### config.mk
export PLATFORM = asap7
export DESIGN_NAME = fetch_decode
export DESIGN_NICKNAME = d
export VERILOG_FILES = /design/src/rtl/fetch_decode.sv
export SDC_FILE = /design/constraint.sdc
export NUM_CORES = 2
export LEC_CHECK = 0
export BUFFER_PORTS_ARGS = -buffer_cell BUFx2_ASAP7_75t_R
export CAP_MARGIN = 10
export CORE_ASPECT_RATIO = 1.4
export CORE_UTILIZATION = 60
export CORNER = TC
export CTS_CLUSTER_DIAMETER = 15
export DETAILED_ROUTE_END_ITERATION = 12
export GPL_ROUTABILITY_DRIVEN = 0
export PLACE_DENSITY_LB_ADDON = 0.15
export RECOVER_POWER = 50
export SYNTH_ARGS = -nofsm -noshare
export SYNTH_HDL_FRONTEND = slang
export SYNTH_SLANG_ARGS = --single-unit
### constraint.sdc
# times in ps, capacitances in fF
create_clock -name clk -period 470 [get_ports clk]
set_input_delay 94 -clock clk [delete_from_list [all_inputs] [get_ports clk]]
set_output_delay 94 -clock clk [all_outputs]
set_load 1 [all_outputs]
### src/rtl/fetch_decode.sv
// -----------------------------------------------------------------------------
// fetch_decode
//
// Multi-cycle fetch/decode front end for a small RV32I-style core. Each
// instruction walks FETCH -> DECODE -> EXEC and then returns to FETCH.
// An opcode outside {R-type, I-ALU, branch} parks the block in HALT until
// reset. The register file (x0 hardwired to zero) lives here. It is read
// in DECODE and written back from the external execute stage at the end
// of EXEC.
//
// Ports
//   clk, rst_n          clock, synchronous active-low reset
//   imem_req/imem_addr  fetch request and byte address (address == pc)
//   imem_ack/imem_rdata fetch handshake and instruction word
//   wb_data             execute-stage result written to x[rd] after EXEC
//   pc_branch           execute-stage branch target
//   muxcontrol          execute-stage branch-taken select
//   aluop, f3, f7       ALU control fields
//   readdata1/2         rs1/rs2 register values
//   immgen              sign-extended immediate
//   alusrc, branch      operand-B select, conditional-branch flag
//   pc                  address of the instruction currently in execute
//   exec_valid          high for the single EXEC cycle
//   halted              illegal opcode trapped
//   instret             retired-instruction counter
// -----------------------------------------------------------------------------
module fetch_decode (
    input  logic        clk,
    input  logic        rst_n,
    output logic        imem_req,
    output logic [31:0] imem_addr,
    input  logic        imem_ack,
    input  logic [31:0] imem_rdata,
    input  logic [31:0] wb_data,
    input  logic [31:0] pc_branch,
    input  logic        muxcontrol,
    output logic [1:0]  aluop,
    output logic [2:0]  f3,
    output logic [6:0]  f7,
    output logic [31:0] readdata1,
    output logic [31:0] readdata2,
    output logic [31:0] immgen,
    output logic        alusrc,
    output logic        branch,
    output logic [31:0] pc,
    output logic        exec_valid,
    output logic        halted,
    output logic [31:0] instret
);

    localparam logic [1:0] FETCH  = 2'd0;
    localparam logic [1:0] DECODE = 2'd1;
    localparam logic [1:0] EXEC   = 2'd2;
    localparam logic [1:0] HALT   = 2'd3;

    localparam logic [6:0] OP_R = 7'b0110011;
    localparam logic [6:0] OP_I = 7'b0010011;
    localparam logic [6:0] OP_B = 7'b1100011;

    logic [1:0]  state_reg, state_next;
    logic [31:0] pc_reg, instr_reg, instret_reg;

    logic [1:0]  aluop_reg, aluop_next;
    logic [2:0]  f3_reg, f3_next;
    logic [6:0]  f7_reg, f7_next;
    logic [31:0] rdata1_reg, rdata1_next;
    logic [31:0] rdata2_reg, rdata2_next;
    logic [31:0] imm_reg, imm_next;
    logic        alusrc_reg, alusrc_next;
    logic        branch_reg, branch_next;
    logic        regwrite_reg, regwrite_next;
    logic        legal_next;

    // Register file flattened into one bus. Slot 0 is tied to zero, so
    // x0 reads 0 and writes to x0 have nowhere to land.
    logic [1023:0] regs_flat;
    logic          wr_en;

    assign wr_en = (state_reg == EXEC) && regwrite_reg;
    assign regs_flat[31:0] = '0;

    genvar gi;
    generate
        for (gi = 1; gi < 32; gi++) begin : g_reg
            logic [31:0] x_reg;
            always_ff @(posedge clk) begin
                if (!rst_n) begin
                    x_reg <= '0;
                end else if (wr_en && (instr_reg[11:7] == 5'(gi))) begin
                    x_reg <= wb_data;
                end
            end
            assign regs_flat[gi*32 +: 32] = x_reg;
        end
    endgenerate

    assign rdata1_next = regs_flat[{instr_reg[19:15], 5'd0} +: 32];
    assign rdata2_next = regs_flat[{instr_reg[24:20], 5'd0} +: 32];

    // Instruction decode from the latched word; registered in DECODE.
    always_comb begin
        aluop_next    = 2'b00;
        alusrc_next   = 1'b0;
        branch_next   = 1'b0;
        regwrite_next = 1'b0;
        imm_next      = '0;
        f3_next       = '0;
        f7_next       = '0;
        legal_next    = 1'b1;
        case (instr_reg[6:0])
            OP_R: begin
                aluop_next    = 2'b10;
                regwrite_next = 1'b1;
                f3_next       = instr_reg[14:12];
                f7_next       = instr_reg[31:25];
            end
            OP_I: begin
                aluop_next    = 2'b10;
                alusrc_next   = 1'b1;
                regwrite_next = 1'b1;
                imm_next      = {{20{instr_reg[31]}}, instr_reg[31:20]};
                f3_next       = instr_reg[14:12];
                // Only the shift-right form uses the upper immediate bits as
                // a function code (srli/srai); elsewhere they are immediate.
                f7_next       = (instr_reg[14:12] == 3'b101) ? instr_reg[31:25] : 7'd0;
            end
            OP_B: begin
                aluop_next  = 2'b01;
                branch_next = 1'b1;
                imm_next    = {{19{instr_reg[31]}}, instr_reg[31], instr_reg[7],
                               instr_reg[30:25], instr_reg[11:8], 1'b0};
                f3_next     = instr_reg[14:12];
                f7_next     = instr_reg[31:25];
            end
            default: legal_next = 1'b0;
        endcase
    end

    always_comb begin
        state_next = state_reg;
        case (state_reg)
            FETCH:   if (imem_ack) state_next = DECODE;
            DECODE:  state_next = legal_next ? EXEC : HALT;
            EXEC:    state_next = FETCH;
            default: state_next = HALT;
        endcase
    end

    always_ff @(posedge clk) begin
        if (!rst_n) begin
            state_reg    <= FETCH;
            pc_reg       <= '0;
            instr_reg    <= '0;
            instret_reg  <= '0;
            aluop_reg    <= '0;
            f3_reg       <= '0;
            f7_reg       <= '0;
            rdata1_reg   <= '0;
            rdata2_reg   <= '0;
            imm_reg      <= '0;
            alusrc_reg   <= 1'b0;
            branch_reg   <= 1'b0;
            regwrite_reg <= 1'b0;
        end else begin
            state_reg <= state_next;
            if (state_reg == FETCH && imem_ack) begin
                instr_reg <= imem_rdata;
            end
            if (state_reg == DECODE) begin
                aluop_reg    <= aluop_next;
                f3_reg       <= f3_next;
                f7_reg       <= f7_next;
                rdata1_reg   <= rdata1_next;
                rdata2_reg   <= rdata2_next;
                imm_reg      <= imm_next;
                alusrc_reg   <= alusrc_next;
                branch_reg   <= branch_next;
                regwrite_reg <= regwrite_next;
            end
            if (state_reg == EXEC) begin
                pc_reg      <= (branch_reg && muxcontrol) ? pc_branch : pc_reg + 32'd4;
                instret_reg <= instret_reg + 32'd1;
            end
        end
    end

    // Gating the request with rst_n keeps it low for as long as reset is
    // held and raises it in the very first cycle after release.
    assign imem_req   = (state_reg == FETCH) && rst_n;
    assign imem_addr  = pc_reg;
    assign pc         = pc_reg;
    assign exec_valid = (state_reg == EXEC);
    assign halted     = (state_reg == HALT);
    assign instret    = instret_reg;
    assign aluop      = aluop_reg;
    assign f3         = f3_reg;
    assign f7         = f7_reg;
    assign readdata1  = rdata1_reg;
    assign readdata2  = rdata2_reg;
    assign immgen     = imm_reg;
    assign alusrc     = alusrc_reg;
    assign branch     = branch_reg;

endmodule

Word level (Yosys, flattened, before mapping)
Index checks and enable logic that the tools add are counted.
{"block": "op_classes", "n_eq_ne": 39, "addsub": 2, "n_mux": 13, "shifts": 2, "reduce_logical": 39}
{"operator": "variable part select 1024 x 11 -> 32 bit", "n": 2}
{"operator": "equality test 5 bit, second input constant", "n": 16}
{"operator": "one-hot mux 32 bit (2 select lines)", "n": 1}
{"operator": "equality test 5 x 4 -> 1 bit, second input constant", "n": 8}
{"operator": "logical AND 1 bit", "n": 35}
{"operator": "adder 32 x 1 -> 32 bit, second input constant", "n": 1}
{"operator": "adder 32 x 3 -> 32 bit, second input constant", "n": 1}
{"operator": "2-to-1 mux 32 bit", "n": 1}
{"operator": "equality test 5 x 3 -> 1 bit, second input constant", "n": 4}
{"operator": "one-hot mux 7 bit (2 select lines)", "n": 1}
{"operator": "equality test 5 x 2 -> 1 bit, second input constant", "n": 2}
{"operator": "equality test 7 x 5 -> 1 bit, second input constant", "n": 1}
{"operator": "equality test 7 x 6 -> 1 bit, second input constant", "n": 1}
{"operator": "equality test 7 bit, second input constant", "n": 1}
{"operator": "2-to-1 mux 7 bit", "n": 1}
{"operator": "one-hot mux 2 bit (3 select lines)", "n": 1}
{"operator": "equality test 5 x 1 -> 1 bit, second input constant", "n": 1}
{"operator": "2-to-1 mux 1 bit", "n": 5}
{"operator": "equality test 2 bit, second input constant", "n": 2}
{"operator": "one-hot mux 2 bit (2 select lines)", "n": 1}
{"operator": "OR reduction 2 bit", "n": 2}
{"operator": "equality test 3 bit, second input constant", "n": 1}
{"operator": "2-to-1 mux 3 bit", "n": 1}
{"operator": "OR reduction 3 bit", "n": 1}
{"operator": "4 further kinds", "n": 4}
{"block": "word_totals", "input_bits": 100, "register_bits": 1201, "out_inout_bits": 209}

Depth between registers and ports, before layout
{"block": "logic_depth", "ltp_word": 5, "ltp_mapped": 10}

Worst setup path before layout
Ideal clock, no wire load.
{"block": "synth_path", "path_kind": "register to register", "startpoint": "reg instret_reg[8] (netlist: instret[8])", "endpoint": "reg instret_reg[31] (netlist: instret[31])", "path_stages_with_launch": 7, "arrival_ps": 326.4, "path_slack_ps": 128.8, "required_time_ps": 455.2, "setup_time_ps": 14.8, "cell_sequence": "DFFHQNx1 OR5x1 OR4x1 OR5x1 OR5x1 XNOR2x1 AND2x4"}
{"block": "synth_between", "elab_chain_cells": 1}
{"element": "from (decl)", "line": "61", "source": "logic [31:0] pc_reg, instr_reg, instret_reg;"}
{"element": "from (signal assigned)", "line": "182", "source": "instret_reg <= instret_reg + 32'd1;"}
{"element": "adder 32 x 1 -> 32 bit", "line": "182"}
Every way passes these cells.
A chain may end at the register's enable or synchronous reset.

Final worst setup path
{"block": "layout_path", "startpoint": "reg instr_reg[8]", "endpoint": "reg g_reg[14].x_reg[8]"}
{"block": "layout_between", "elab_chain_cells": 2}
{"element": "from (decl)", "line": "61"}
{"element": "from (signal assigned)", "line": "167", "source": "instr_reg <= imem_rdata;"}
{"element": "equality test 5 x 4 -> 1 bit", "line": "89", "source": "end else if (wr_en && (instr_reg[11:7] == 5'(gi))) begin"}
{"element": "logical AND 1 bit", "line": "89"}
{"element": "to (signal assigned)", "line": "90", "source": "x_reg <= wb_data;"}
{"element": "to (decl)", "line": "85", "source": "logic [31:0] x_reg;"}
Every way passes these cells.

==> results.json <==
{
  "status": "complete, but fails checks",
  "violations": "slew limit, setup timing",
  "totalWireLength_um": 30100,
  "cts.htree.levels": 2,
  "vias": 80200,
  "async_flop_share_pct": 0,
  "slowest_stage": "DFFHQNx1",
  "postCtsSetupRepairBufs": 0,
  "dr.pass1.iters": 6,
  "holdPathStages": 2,
  "cp-start-kind": "register",
  "fp.coreArea_um2": 1630,
  "powerDensity_nw_per_um2": 6800,
  "highest_layer": "M6",
  "endpoint_kind": "register",
  "syn_avg_cell_area_um2": 0.122,
  "hold_slack_ps": 22.8,
  "antenna_left": 0,
  "cts_hold_buf": 0,
  "synth_cell_type_count": 32,
  "fin_crit_sh_pct": 101,
  "grt_usage_pct": 19.0,
  "rr_endpoint": "g_reg[14].x_reg[8]$_SDFFE_PN0P_",
  "slew_headroom_pct": -3.61,
  "grt_overflow": 0,
  "drv_slew": 10,
  "post_cts_resized": 0,
  "largest_register_ffs": 992,
  "cp_data_arrival_time_ps": 556,
  "rrSetupSlack_ps": -5,
  "worst_hold_path.endpoint": "instr_reg[29]$_SDFFE_PN0P_",
  "syn-num-nets": 8182,
  "cpPeakStageDelay_ps": 96,
  "hold_class": "in2reg",
  "final_cell_mix": "OA211x2 (1800), NAND2x1 (1582), DFFHQNx1 (1170)",
  "path_delay_family": "buffers and inverters",
  "drc": 0,
  "finalHoldViolCount": 0,
  "die_x_um": 36.2,
  "wl_m3_um": 15400,
  "critical_path.max_fanout": 54,
  "dp_hpwl_um": 17200,
  "period_minus_slack_ps": 475,
  "wl_m2_um": 9050,
  "layout_setup_ws_ps": -4.85,
  "clk_pin_slew_worst_paths_ps": 18,
  "synth-main-ff-cell": "DFFHQNx1",
  "setup_violations": 6,
  "fillers": 8655,
  "max_freq_mhz": 2110,
  "rows": 177,
  "die-area_um2": 1810,
  "ff2ff_path_depth": 5,
  "crit_buf_inv": 2,
  "worstMarginPinSlew_ps": 332,
  "layout-drive-gt1-share_pct": 39.2,
  "min_from": "imem_rdata[29]",
  "ir_drop_mv": 5.20,
  "diodes": 0,
  "ys_seq_area_share_pct": 35.0,
  "layout_commonest_cell": "OA211x2",
  "multi_input_area_um2": 540,
  "grt_max_degree": 97,
  "cap_violations": 0,
  "rsz0062_at_grt": "no",
  "synthToLayoutAreaGrowth_pct": 2.39,
  "drtIter0Drc": 2380,
  "avgViaCountPerCell": 9.77,
  "clock_sinks": 1180,
  "cp.required_ps": 552,
  "ff_latch_area_um2": 344,
  "clk_latency_ps": 102,
  "cts_tree": "built",
  "pre_cts_ws_ps": 57.5,
  "layout.nets": 7813,
  "routed-wl-m4_um": 4610,
  "first_global_vias": 67600,
  "r2r-start": "instr_reg[8]$_SDFFE_PN0P_",
  "synth_seq_cells": 1180,
  "clk_path_buf_depth": 3,
  "yosys_warnings": 1,
  "pin_count": 309,
  "die_h_um": 49.9,
  "netlist_area_um2": 984,
  "initial_core_util_pct": 60.2,
  "root_buffer": "BUFx16f",
  "numCtsBuffers": 59,
  "wl_per_cell_um": 3.67,
  "critical_path_class": "reg2reg",
  "port_buffers": 308,
  "leakage_nw": 1030,
  "netlist_instances": 8082,
  "path_cells": "INVx1 > AND2x2 > NAND2x1 > BUFx3 > OA211x2",
  "grt_pass1_wl_um": 42300,
  "finish.utilization_pct": 61.7,
  "clock_skew_ps": 14.0
}
[worst reg2reg max path: cells and delay by family, from the launching register on]
| family | cells | stage delay [ps] |
|---|---|---|
| DFF | 1 | 96 |
| AOI/OAI and AO/OA | 1 | 111 |
| buffers and inverters | 2 | 127 |
| and+or+nand+nor | 2 | 122 |
[worst max-delay path by stage]
stage | from | end | cells after the start
floorplan | instret[8]$_SDFFE_PN0P_ | instret[31]$_SDFFE_PN0P_ | 6
global placement | state_reg[0]$_SDFFE_PN0P_ | g_reg[19].x_reg[4]$_SDFFE_PN0P_ | 7
detailed placement | instr_reg[21]$_SDFFE_PN0P_ | readdata2[2]$_SDFFE_PN0P_ | 6
CTS | state_reg[0]$_SDFFE_PN0P_ | exec_valid | 4
global route | state_reg[0]$_SDFFE_PN0P_ | g_reg[16].x_reg[15]$_SDFFE_PN0P_ | 7
finish | instr_reg[8]$_SDFFE_PN0P_ | g_reg[14].x_reg[8]$_SDFFE_PN0P_ | 5
[cells in the mapped netlist, types with 2 or more instances]
master	instances	area, um^2
OA211x2	1800	210
AO22x1	7	0.919
DFFHQNx1	1180	344
OA21x2	346	35.3
NAND2x1	1582	138
XNOR2x2	18	2.89
OR5x1	76	8.86
OR3x1	45	3.94
AND3x1	225	19.7
XNOR2x1	2	0.350
OA31x2	64	14.0
OA22x2	2	0.292
BUFx2	934	68.1
OAI22x1	23	3.35
NOR2x1	74	6.47
AO21x1	613	53.6
AND5x1	2	0.233
AO32x1	14	1.63
AO221x1	67	9.77
OAI21x1	13	1.52
BUFx3	35	3.06
AND4x1	8	0.816
INVx1	662	29.0
AND2x2	125	10.9
OR4x1	142	14.5
OR2x2	17	1.49
[layout make-up]
| type | count | share of cell area (%) |
|---|---|---|
| Timing Repair Buffer | 540 | 4.63 |
| Inverter | 663 | 2.90 |
| Clock inverter | 14 | 0.145 |
| Tap cell | 443 | 1.28 |
| Multi-Input combinational cell | 5269 | 53.6 |
| Clock buffer | 96 | 3.31 |
| Sequential cell | 1180 | 34.2 |
[logic make-up (layout without fill, tap and decap cells)]
group,Yosys count,after routing,synth area share (%)
buffers and inverters,1633,1313,10.2
DFF,1180,1180,35.0
xor gates and xnor gates,20,20,0.329
AOI/OAI and AO/OA,2951,2951,33.6
and+or+nand+nor,2298,2298,20.9
[through the flow]
step	area (um^2)	instances	setup TNS (ps)	power, mW
after detailed placement	975	8095	0	4.25
final	1010	8205	-15.4	6.85
after global routing	1010	8205	0	6.94
after floorplan	984	8082	0	4.05
after global placement	975	8095	0	4.24
after CTS	1010	8205	0	6.82
[layer usage]
layer / track usage (%) / vias up
M7: 0 / -
M6: 0 / 0
M5: 4.15 / 16
M4: 5.07 / 875
M3: 41.8 / 7608
M2: 41.2 / 44000
M1: - / 27700
[report_power, final]
group,switching [mW],internal [mW],total [mW]
clock network,1.10,1.59,2.68
registers,0.0277,3.01,3.04
logic,0.670,0.459,1.13
No activity file was read; power rests on OpenSTA's default activity.
